File: src/rtl/dac_stream_scheduler.sv
// Round-robin scheduler merging two sample streams into one gap-free DAC stream,
// with an IQ reset/sync pulse at start-up and hold-last-sample on underflow.
//
// state | meaning
// IDLE  | stopped; DAC held in IQ reset, no stream output
// SYNC  | DAC IQ reset pulse, lasts INT_IQRST_CYCLES cycles
// RUN   | streaming; one sample presented to the DAC every cycle
module dac_stream_scheduler #(
    parameter int INT_AXIS_DATA_WIDTH = 32,
    parameter int INT_BURST_LEN       = 16,
    parameter int INT_IQRST_CYCLES    = 4
) (
    input  logic                           aclk,
    input  logic                           in_rst,
    input  logic                           in_enable,
    input  logic                           s0_axis_valid,
    input  logic [INT_AXIS_DATA_WIDTH-1:0] s0_axis_data,
    output logic                           s0_axis_ready,
    input  logic                           s1_axis_valid,
    input  logic [INT_AXIS_DATA_WIDTH-1:0] s1_axis_data,
    output logic                           s1_axis_ready,
    output logic                           m_axis_valid,
    output logic [INT_AXIS_DATA_WIDTH-1:0] m_axis_data,
    output logic                           out_dac_rst,
    output logic                           out_grant,
    output logic [15:0]                    out_underflow_cnt
);

    typedef enum logic [1:0] {ST_IDLE, ST_SYNC, ST_RUN} state_t;

    localparam logic [7:0] BURST_LAST = 8'(INT_BURST_LEN - 1);
    localparam logic [7:0] SYNC_LAST  = 8'(INT_IQRST_CYCLES - 1);

    state_t                           state_q, state_d;
    logic                             g_q, g_d;
    logic [7:0]                       bc_q, bc_d;
    logic [7:0]                       sc_q, sc_d;
    logic [INT_AXIS_DATA_WIDTH-1:0]   data_q, data_d;
    logic [15:0]                      ucnt_q, ucnt_d;

    logic                             run;
    logic                             gnt_valid;
    logic                             oth_valid;
    logic [INT_AXIS_DATA_WIDTH-1:0]   gnt_data;

    assign run       = (state_q == ST_RUN);
    assign gnt_valid = g_q ? s1_axis_valid : s0_axis_valid;
    assign oth_valid = g_q ? s0_axis_valid : s1_axis_valid;
    assign gnt_data  = g_q ? s1_axis_data  : s0_axis_data;

    assign s0_axis_ready     = run & ~g_q & s0_axis_valid;
    assign s1_axis_ready     = run &  g_q & s1_axis_valid;
    assign m_axis_valid      = run;
    assign m_axis_data       = data_q;
    assign out_dac_rst       = ~run;
    assign out_grant         = g_q;
    assign out_underflow_cnt = ucnt_q;

    always_ff @(posedge aclk) begin
        if (in_rst) begin
            state_q <= ST_IDLE;
            g_q     <= 1'b0;
            bc_q    <= 8'd0;
            sc_q    <= 8'd0;
            data_q  <= '0;
            ucnt_q  <= 16'd0;
        end else begin
            state_q <= state_d;
            g_q     <= g_d;
            bc_q    <= bc_d;
            sc_q    <= sc_d;
            data_q  <= data_d;
            ucnt_q  <= ucnt_d;
        end
    end

    always_comb begin
        state_d = state_q;
        g_d     = g_q;
        bc_d    = bc_q;
        sc_d    = sc_q;
        data_d  = data_q;
        ucnt_d  = ucnt_q;
        unique case (state_q)
            ST_IDLE: begin
                if (in_enable) begin
                    state_d = ST_SYNC;
                    sc_d    = 8'd0;
                end
            end
            ST_SYNC: begin
                if (!in_enable) begin
                    state_d = ST_IDLE;
                    data_d  = '0;
                end else begin
                    sc_d = sc_q + 8'd1;
                    if (sc_q == SYNC_LAST) begin
                        state_d = ST_RUN;
                        g_d     = 1'b0;
                        bc_d    = 8'd0;
                    end
                end
            end
            ST_RUN: begin
                // A beat accepted while enable drops is intentionally discarded.
                if (!in_enable) begin
                    state_d = ST_IDLE;
                    data_d  = '0;
                end else if (gnt_valid) begin
                    data_d = gnt_data;
                    if (bc_q == BURST_LAST) begin
                        bc_d = 8'd0;
                        if (oth_valid) g_d = ~g_q;
                    end else begin
                        bc_d = bc_q + 8'd1;
                    end
                end else if (oth_valid) begin
                    g_d  = ~g_q;
                    bc_d = 8'd0;
                end else if (ucnt_q != 16'hFFFF) begin
                    ucnt_d = ucnt_q + 16'd1;
                end
            end
            default: state_d = ST_IDLE;
        endcase
    end

endmodule

File: config.mk
export PLATFORM = ihp-sg13g2
export DESIGN_NAME = dac_stream_scheduler
export DESIGN_NICKNAME = d
export VERILOG_FILES = /design/src/rtl/dac_stream_scheduler.sv
export SDC_FILE = /design/constraint.sdc
export NUM_CORES = 1
export LEC_CHECK = 0
export BUFFER_PORTS_ARGS = -buffer_cell sg13g2_buf_2
export CORE_UTILIZATION = 50
export CTS_BUF_LIST = sg13g2_buf_8
export DETAILED_ROUTE_END_ITERATION = 10
export PLACE_DENSITY = 0.78
export REMOVE_ABC_BUFFERS = 1
export SLEW_MARGIN = 25
export SYNTH_ARGS = -nofsm -noshare
export SYNTH_HDL_FRONTEND = slang
export SYNTH_SLANG_ARGS = --single-unit
File: constraint.sdc
create_clock -name aclk -period 1.35 [get_ports aclk]
set_input_delay 0 -clock aclk [delete_from_list [all_inputs] [get_ports aclk]]
set_output_delay 0 -clock aclk [all_outputs]
set_load 0.005 [all_outputs]
---- Word-level counts from Yosys, hierarchy flattened ----
Cells that the tools add are included.
cells by class
  add/subtract/negate cells ............... 3
  $mul .................................... 0
  divide/modulo/power cells ............... 0
  $lt $le $gt $ge ......................... 0
  eq/ne operators ......................... 15
  shifts and indexed selects .............. 0
  muxes and demuxes ....................... 29
  bitwise logic cells ..................... 8
  reduce and logical (&&, ||, !) cells .... 9
operator list
  operator                                                         number
  32-bit two-way mux                                               4
  8-bit two-way mux                                                8
  32-bit one-hot mux with 2 select lines                           1
  8-bit one-hot mux with 2 select lines                            2
  16-bit by 1-bit adder with 16-bit output, second input constant  1
  8-bit by 1-bit adder with 8-bit output, second input constant    2
  16-bit != test, second input constant                            1
  5-bit AND reduction                                              3
  2-bit != test, second input constant                             6
  3-bit AND reduction                                              3
  8-bit by 2-bit == test with 1-bit output, second input constant  1
  8-bit by 4-bit == test with 1-bit output, second input constant  1
  1-bit two-way mux                                                8
  2-bit two-way mux                                                4
  3-bit by 2-bit != test with 1-bit output, second input constant  2
  2-bit one-hot mux with 3 select lines                            1
  1-bit bitwise AND                                                4
  1-bit NOT                                                        4
  2-bit nonzero test                                               2
  3-bit by 1-bit != test with 1-bit output, second input constant  1
  3-bit != test, second input constant                             1
  2-bit by 1-bit == test with 1-bit output, second input constant  1
  2-bit == test, second input constant                             1
  2-bit zero test                                                  1
  1-bit one-hot mux with 2 select lines                            1
storage, ports and cells
  register bits ........................... 67
  latch bits .............................. 0
  RAM bits ................................ 0
  ROM bits ................................ 0
  input port bits ......................... 69
  output and inout port bits .............. 53
  logic and storage cells ................. 70
  memories ................................ 0

---- Depth between registers and ports, before layout ----
Gate-level depths: netlist (run 1).
  word-level depth ........................ 6
  depth in mapped cells ................... 9
  gate-level depth less buffers ........... 7

---- Worst setup path after synthesis (run 1) ----
No wires, ideal clock.
  path kind ............................... register to register
  from .................................... reg state_q[1]
  to ...................................... reg ucnt_q[13], in the netlist out_underflow_cnt[13]
  library setup time ...................... 138 ps
  arrival time ............................ 1,007 ps
  required time ........................... 1,212 ps
  slack ................................... 205 ps
  stages on the path, launching flop included .. 7
  buffers on the path ..................... 1
  clock period less this slack ............ 1,145 ps
  cells stage by stage .................... dfrbpq_1 -> nand3b_1 -> buf_4 -> or4_1 -> nor2_2 -> nand4_1 -> a221oi_1
on the way
  cells in the longest elaborated chain, start to end .. 2
RTL lines
  what                                  RTL line  RTL
  from (decl)                           34        state_t state_q, state_d;
  from (signal assigned)                68        state_q <= state_d;
  2-bit == test                         84        unique case (state_q)
  5-bit AND reduction (no source line)  -
  to (signal assigned)                  73        ucnt_q <= ucnt_d;
  to (decl)                             39        logic [15:0] ucnt_q, ucnt_d;
No other way between the ends.
A chain may end at the register's enable or synchronous reset.

---- Worst setup path in the final report (run 1) ----
  from .................................... reg state_q[0]
  to ...................................... reg ucnt_q[12], in the netlist out_underflow_cnt[12]
Same word-level chain as after synthesis.

==> results.json, run 1 <==
{
  "status": "finished with violations",
  "violations": "fanout limit",
  "post-route-util_pct": 68.1,
  "p_clk_share_pct": 34.2,
  "slew_headroom_pct": 84.7,
  "finalSetupViolations": 0,
  "setup_tns_ns": 0,
  "wl_per_cell_microns": 21.1,
  "dieArea_sq_mm": 0.0224,
  "hold_viol_final": 0,
  "yosysTopAreaCell": "dfrbpq_1",
  "metal4_length_microns": 294,
  "fmax_mhz": 809,
  "rsz0062_at_grt": "no",
  "root_buffer": "buf_8",
  "tightestPinTransition_ns": 0.384,
  "syn_inst": 424,
  "seq_area_frac_synth_pct": 49.8,
  "wl_metal3_microns": 5980,
  "synth_seq_cells": 67,
  "wl_metal2_microns": 7690,
  "whs_ns": 0.0469,
  "worstPathRequired_ns": 1.46,
  "gp_congestion": 0.469,
  "ir_drop_mv": 14.2,
  "overflow": 0,
  "io_pins": 122,
  "core_area_sq_mm": 0.0130,
  "critPathArrivalTime_ns": 1.34,
  "criticalPathCategory": "flop to flop",
  "power_switching_uw": 660,
  "grt_max_degree": 17,
  "diodes": 0,
  "drc": 0,
  "crit_path_top_delay_cell": "or4_1",
  "maxSlewViolCount": 0,
  "dpl-instance-area_sq_mm": 0.00833,
  "p_per_area_mw_per_mm2": 497,
  "comb_power_share_pct": 4.3,
  "clkLatencyLatePin_ns": 0.22,
  "grt.total_usage_pct": 8.52,
  "grt_pass1_wl_microns": 21800,
  "fin_area_sq_mm": 0.00883,
  "finalWirelength_microns": 14000,
  "ant_nets": 0,
  "swShare_pct": 15.0,
  "power_mw": 4.39,
  "avgSynthCellArea_sq_um": 15.5,
  "grt_pass1_vias": 3522,
  "drive_above_1_share_pct": 23.0,
  "htree_levels": 4,
  "fin_crit_sh_pct": 91.5,
  "cp_max_fo": 5,
  "tap_cells": 0,
  "tritoncts.num_buffers": 17,
  "die_w_microns": 150,
  "cts_tree": "done",
  "die_h_microns": 150,
  "critPathTopFamily": "simple AND/OR/NAND/NOR gates",
  "period_minus_slack_ns": 1.24,
  "startpoint_type": "flop",
  "syn_to_final_growth_pct": 33.9,
  "drv_cap": 0,
  "skew_ns": 0.00210,
  "yosys.area.top_type_share_pct": 49.8,
  "nNetsFinal": 719,
  "clock-sinks": 67,
  "worstHoldPathType": "primary input to flop",
  "seqPwrFrac_pct": 61.5,
  "p_int_mw": 3.73,
  "start_util_pct": 50.9,
  "dp_hpwl_microns": 11500,
  "drv_fanout": 1,
  "synth_cell_type_count": 32,
  "cp-end-kind": "flop",
  "critPathBufInv": 1,
  "num_rows": 30,
  "synth.area.top_cells": "dfrbpq_1 (50%), a21oi_1 (11%), nor3_1 (6.2%)",
  "io_buffer_count": 121,
  "drt_iter0_markers": 237,
  "cts_hold_buf": 0,
  "synthesis.area_sq_mm": 0.00659,
  "via_per_inst": 5.24,
  "vias": 3462,
  "clockBufferDepth": 2,
  "path_cells": "nand3b_1 > buf_1 > or4_1 > nor4_2 > xor2_1 > and2_1",
  "yosys_warnings": 1,
  "firstDrtPassIters": 4,
  "clk_pin_slew_ns": 0.03,
  "critPathMaxStageDelay_ns": 0.25,
  "p_leak_nw": 301,
  "antenna_found_initial": 0
}
## logic make-up (layout without fill, tap and decap cells)
logic type / after synthesis / count (layout) / share of synthesized area (%)
AO/OA/AOI/OAI: 98 / 98 / 13.7
other: 1 / 67 / 0.110
flip-flops: 67 / 67 / 49.8
AND/OR/NAND/NOR: 205 / 205 / 28.4
buffers and inverters: 35 / 206 / 3.83
XOR/XNOR: 15 / 15 / 3.30
multiplexers: 3 / 3 / 0.826
## cell usage after synthesis
cell type,instances
nand4_1,8
and3_1,6
nand2b_1,3
nor2_1,53
or2_1,4
a22oi_1,1
nor3_1,45
nor4_2,2
a21oi_2,1
xnor2_1,4
buf_4,1
nor4_1,2
or4_1,5
o21ai_1,12
dfrbpq_1,67
and4_1,1
a21oi_1,82
nand3_1,5
or3_1,4
a221oi_1,1
nand2_1,14
nor2b_1,39
xor2_1,11
mux2_1,3
nand3b_1,5
buf_2,4
a21o_1,1
buf_1,21
and2_1,8
inv_1,9
tiehi,1
nor2_2,1
## worst reg2reg max path: stages (launching register included)
cell,delay [ns]
dfrbpq_1,0.21
nand3b_1,0.11
buf_1,0.12
or4_1,0.25
nor4_2,0.19
xor2_1,0.14
and2_1,0.10
## placed cells by master, fill, tap and decap left out, types with 2 or more instances in the layout
cell type  instances
nor2_2             2
buf_2            126
mux2_1             3
nor4_2             3
nand2_1           14
tiehi             67
and2_1             8
nand3b_1           5
buf_8             19
dfrbpq_1          67
a21oi_1           82
nor2_1            52
or3_1              4
nand4_1            8
nand3_1            5
buf_1             39
nand2b_1           3
or2_1              4
or4_1              5
xnor2_1            4
nor2b_1           39
and3_1             6
nor3_1            45
xor2_1            11
inv_1             21
o21ai_1           12
## metrics by stage
step,instances,worst slack (ns)
after floorplan,464,-1.40
after global placement,631,0.118
after detailed placement,631,0.0398
after CTS,661,0.0272
after global routing,661,0.00388
final,661,0.114
## power by group through the flow
stage          Sequential, mW  Combinational, mW  Clock (mW)
2_1_floorplan            2.72             0.0734           0
3_3_place_gp             2.72              0.182           0
3_5_place_dp             2.72              0.185           0
4_1_cts                  2.70              0.186        1.53
5_1_grt                  2.69              0.211        1.63
6_report                 2.70              0.190        1.50
## sequential cells by signal, summed over array words and instances, names as in the netlist
| name | count |
|---|---|
| sc_q | 8 |
| bc_q | 8 |
| m_axis_data | 32 |
| out_grant | 1 |
| state_q | 2 |
| out_underflow_cnt | 16 |
## metal layers
layer / track usage, % / part of all wire (%)
Metal5: 0 / 0
Metal4: 0 / 2.1
Metal3: 12.9 / 43
Metal2: 22.2 / 55
## cell type report
| cell class | instances | area, sq um |
|---|---|---|
| Clock buffer | 17 | 401 |
| Clock inverter | 13 | 70.8 |
| Fill cell | 670 | 4130 |
| Inverter | 9 | 50.8 |
| Multi-Input combinational cell | 321 | 3060 |
| Sequential cell | 67 | 3280 |
| Tie cell | 67 | 486 |
| Timing Repair Buffer | 167 | 1470 |
## final timing paths
kind,startpoint,to,slack [ns],depth (start not counted)
hold reg to reg,m_axis_data[2],m_axis_data[2],0.30,2
hold / removal,s1_axis_data[16],m_axis_data[16],0.05,5
setup / recovery,state_q[0],out_underflow_cnt[12],0.11,6
setup reg to reg,state_q[0],out_underflow_cnt[12],0.11,6
## timing repair
item,CTS,global route
endpoints found under the setup margin,0,24
setup buffers,0,0
gates resized for setup,0,6
Power figures use the tool's default switching activity.
==> run 2: changes to the inputs <==
CORE_UTILIZATION = 25   (was 50)
PLACE_DENSITY = default   (was 0.78)
==> results.json, run 2 (synthesized netlist as in run 1, its figures left out) <==
{
  "clock-sinks": 67,
  "via_per_inst": 5.01,
  "stdcell_count": 668,
  "drv_cap": 0,
  "num_rows": 42,
  "nFillCells": 1726,
  "regArea_sq_mm": 0.00328,
  "die_w_microns": 197,
  "finalWirelength_microns": 14200,
  "timing.rr.start": "state_q[1]",
  "vias": 3346,
  "die_h_microns": 197,
  "multi_input_area_sq_mm": 0.00307,
  "critPathMaxStageDelay_ns": 0.25,
  "antenna_found_initial": 0,
  "post-route-util_pct": 34.7,
  "criticalPathCategory": "flop to flop",
  "io_pins": 122,
  "dieArea_sq_mm": 0.0389,
  "start_util_pct": 25.7,
  "critPathArrivalTime_ns": 1.37,
  "cts_tree": "done",
  "drc": 0,
  "ant_nets": 0,
  "fin_crit_sh_pct": 95.0,
  "root_buffer": "buf_8",
  "nNetsFinal": 726,
  "worstHoldPathType": "primary input to flop",
  "status": "finished with violations",
  "gp_congestion": 0.481,
  "grt_pass1_vias": 3451,
  "grt_max_degree": 17,
  "syn_to_final_growth_pct": 35.4,
  "slew_headroom_pct": 90.0,
  "tap_cells": 0,
  "dpl-instance-area_sq_mm": 0.00837,
  "tightestPinTransition_ns": 0.250,
  "fmax_mhz": 780,
  "dp_hpwl_microns": 11400,
  "tritoncts.num_buffers": 17,
  "period_minus_slack_ns": 1.28,
  "critPathBufInv": 1,
  "ir_drop_mv": 5.59,
  "drv_fanout": 1,
  "overflow": 0,
  "setup_ws_ns": 0.0677,
  "drt_iter0_markers": 141,
  "maxSlewViolCount": 0,
  "wl_per_cell_microns": 21.2,
  "skew_ns": 0.00507,
  "grt_pass1_wl_microns": 21700,
  "final_cell_mix": "buf_2 (126), a21oi_1 (82), tiehi (67)",
  "firstDrtPassIters": 4,
  "largest_register_ffs": 32,
  "hold_viol_final": 0,
  "worstPathRequired_ns": 1.43,
  "layout_commonest_cell": "buf_2",
  "path_cells": "nand3b_1 > buf_4 > or4_1 > nor2_2 > nand4_1 > a221oi_1",
  "setup_tns_ns": 0,
  "crit_path_top_delay_cell": "or4_1",
  "clkLatencyLatePin_ns": 0.23,
  "p_leak_nw": 1080,
  "dp.cells": 633,
  "violations": "fanout limit",
  "diodes": 0,
  "finalSetupViolations": 0,
  "fin_area_sq_mm": 0.00892,
  "drive_above_1_share_pct": 23.5,
  "clk_pin_slew_ns": 0.03,
  "startpoint": "state_q[1]",
  "p_per_area_mw_per_mm2": 495,
  "rsz0062_at_grt": "yes",
  "grt.total_usage_pct": 4.88,
  "critPathTopFamily": "simple AND/OR/NAND/NOR gates",
  "r2r_setup_slack_ns": 0.07,
  "hp-start": "s1_axis_data[8]",
  "cp_max_fo": 6,
  "place_ws_ns": -0.0392,
  "startpoint_type": "flop",
  "htree_levels": 4,
  "clockBufferDepth": 2,
  "core_area_sq_mm": 0.0257,
  "cp-end-kind": "flop",
  "io_buffer_count": 121
}
run 2: cell count changes in the layout (fill, tap and decap cells not counted):
| cell | previous run | this run |
|---|---|---|
| buf_4 | 0 | 4 |
| nor3_2 | 0 | 1 |
| nor2_2 | 2 | 1 |
| nor2_1 | 52 | 53 |
| dlygate4sd3_1 | 0 | 1 |
| nor3_1 | 45 | 44 |
| buf_1 | 39 | 41 |
| dfrbpq_1 | 67 | 66 |
| dfrbpq_2 | 0 | 1 |
run 2: final timing paths:
| kind | end | cells past startpoint |
|---|---|---|
| setup / recovery | out_underflow_cnt[13] | 6 |
| hold / removal | m_axis_data[8] | 5 |
| setup reg to reg | out_underflow_cnt[13] | 6 |
| hold reg to reg | m_axis_data[6] | 2 |
run 2: layout make-up:
| type | instances | area share (%) |
|---|---|---|
| Tie cell | 67 | 5.45 |
| Inverter | 9 | 0.569 |
| Sequential cell | 67 | 36.8 |
| Clock inverter | 13 | 0.793 |
| Timing Repair Buffer | 174 | 17.5 |
| Clock buffer | 17 | 4.49 |
| Multi-Input combinational cell | 321 | 34.4 |
run 2: power breakdown:
| part | internal, mW | total, mW | switching [mW] |
|---|---|---|---|
| clock network | 0.944 | 1.53 | 0.585 |
| logic | 0.0960 | 0.194 | 0.0982 |
| registers | 2.69 | 2.70 | 0.00331 |
| total | 3.73 | 4.42 | 0.686 |
run 2: per-stage QoR:
| step | power [mW] | hold WS [ns] |
|---|---|---|
| 6_report | 4.42 | 0.0358 |
| 3_5_place_dp | 2.91 | 0.216 |
| 2_1_floorplan | 2.79 | 0.0527 |
| 3_3_place_gp | 2.91 | 0.222 |
| 4_1_cts | 4.46 | 0.0203 |
| 5_1_grt | 4.57 | 0.0397 |
run 2: worst reg2reg max path, stage by stage (launching register included):
cell and delay (ns):
dfrbpq_1 0.24, nand3b_1 0.13, buf_4 0.11, or4_1 0.25, nor2_2 0.11, nand4_1 0.14
a221oi_1 0.17
run 2: per-layer routing:
metal / track usage, % / up-vias / wire [microns]
Metal5: 0 / - / 0
Metal4: 0.251 / 0 / 106
Metal3: 8.20 / 18 / 6510
Metal2: 11.4 / 1399 / 7550
Metal1: - / 1929 / -
run 2: what timing repair did:
| item | 4_1_cts | 5_1_grt |
|---|---|---|
| gates cloned | 0 | 0 |
| endpoints found under the hold margin | 2 | 0 |
| hold buffers | 1 | 0 |
| setup buffers | 2 | 2 |
| setup endpoints to repair | 10 | 21 |
| pin swaps | 1 | 2 |
| gates resized for setup | 0 | 6 |
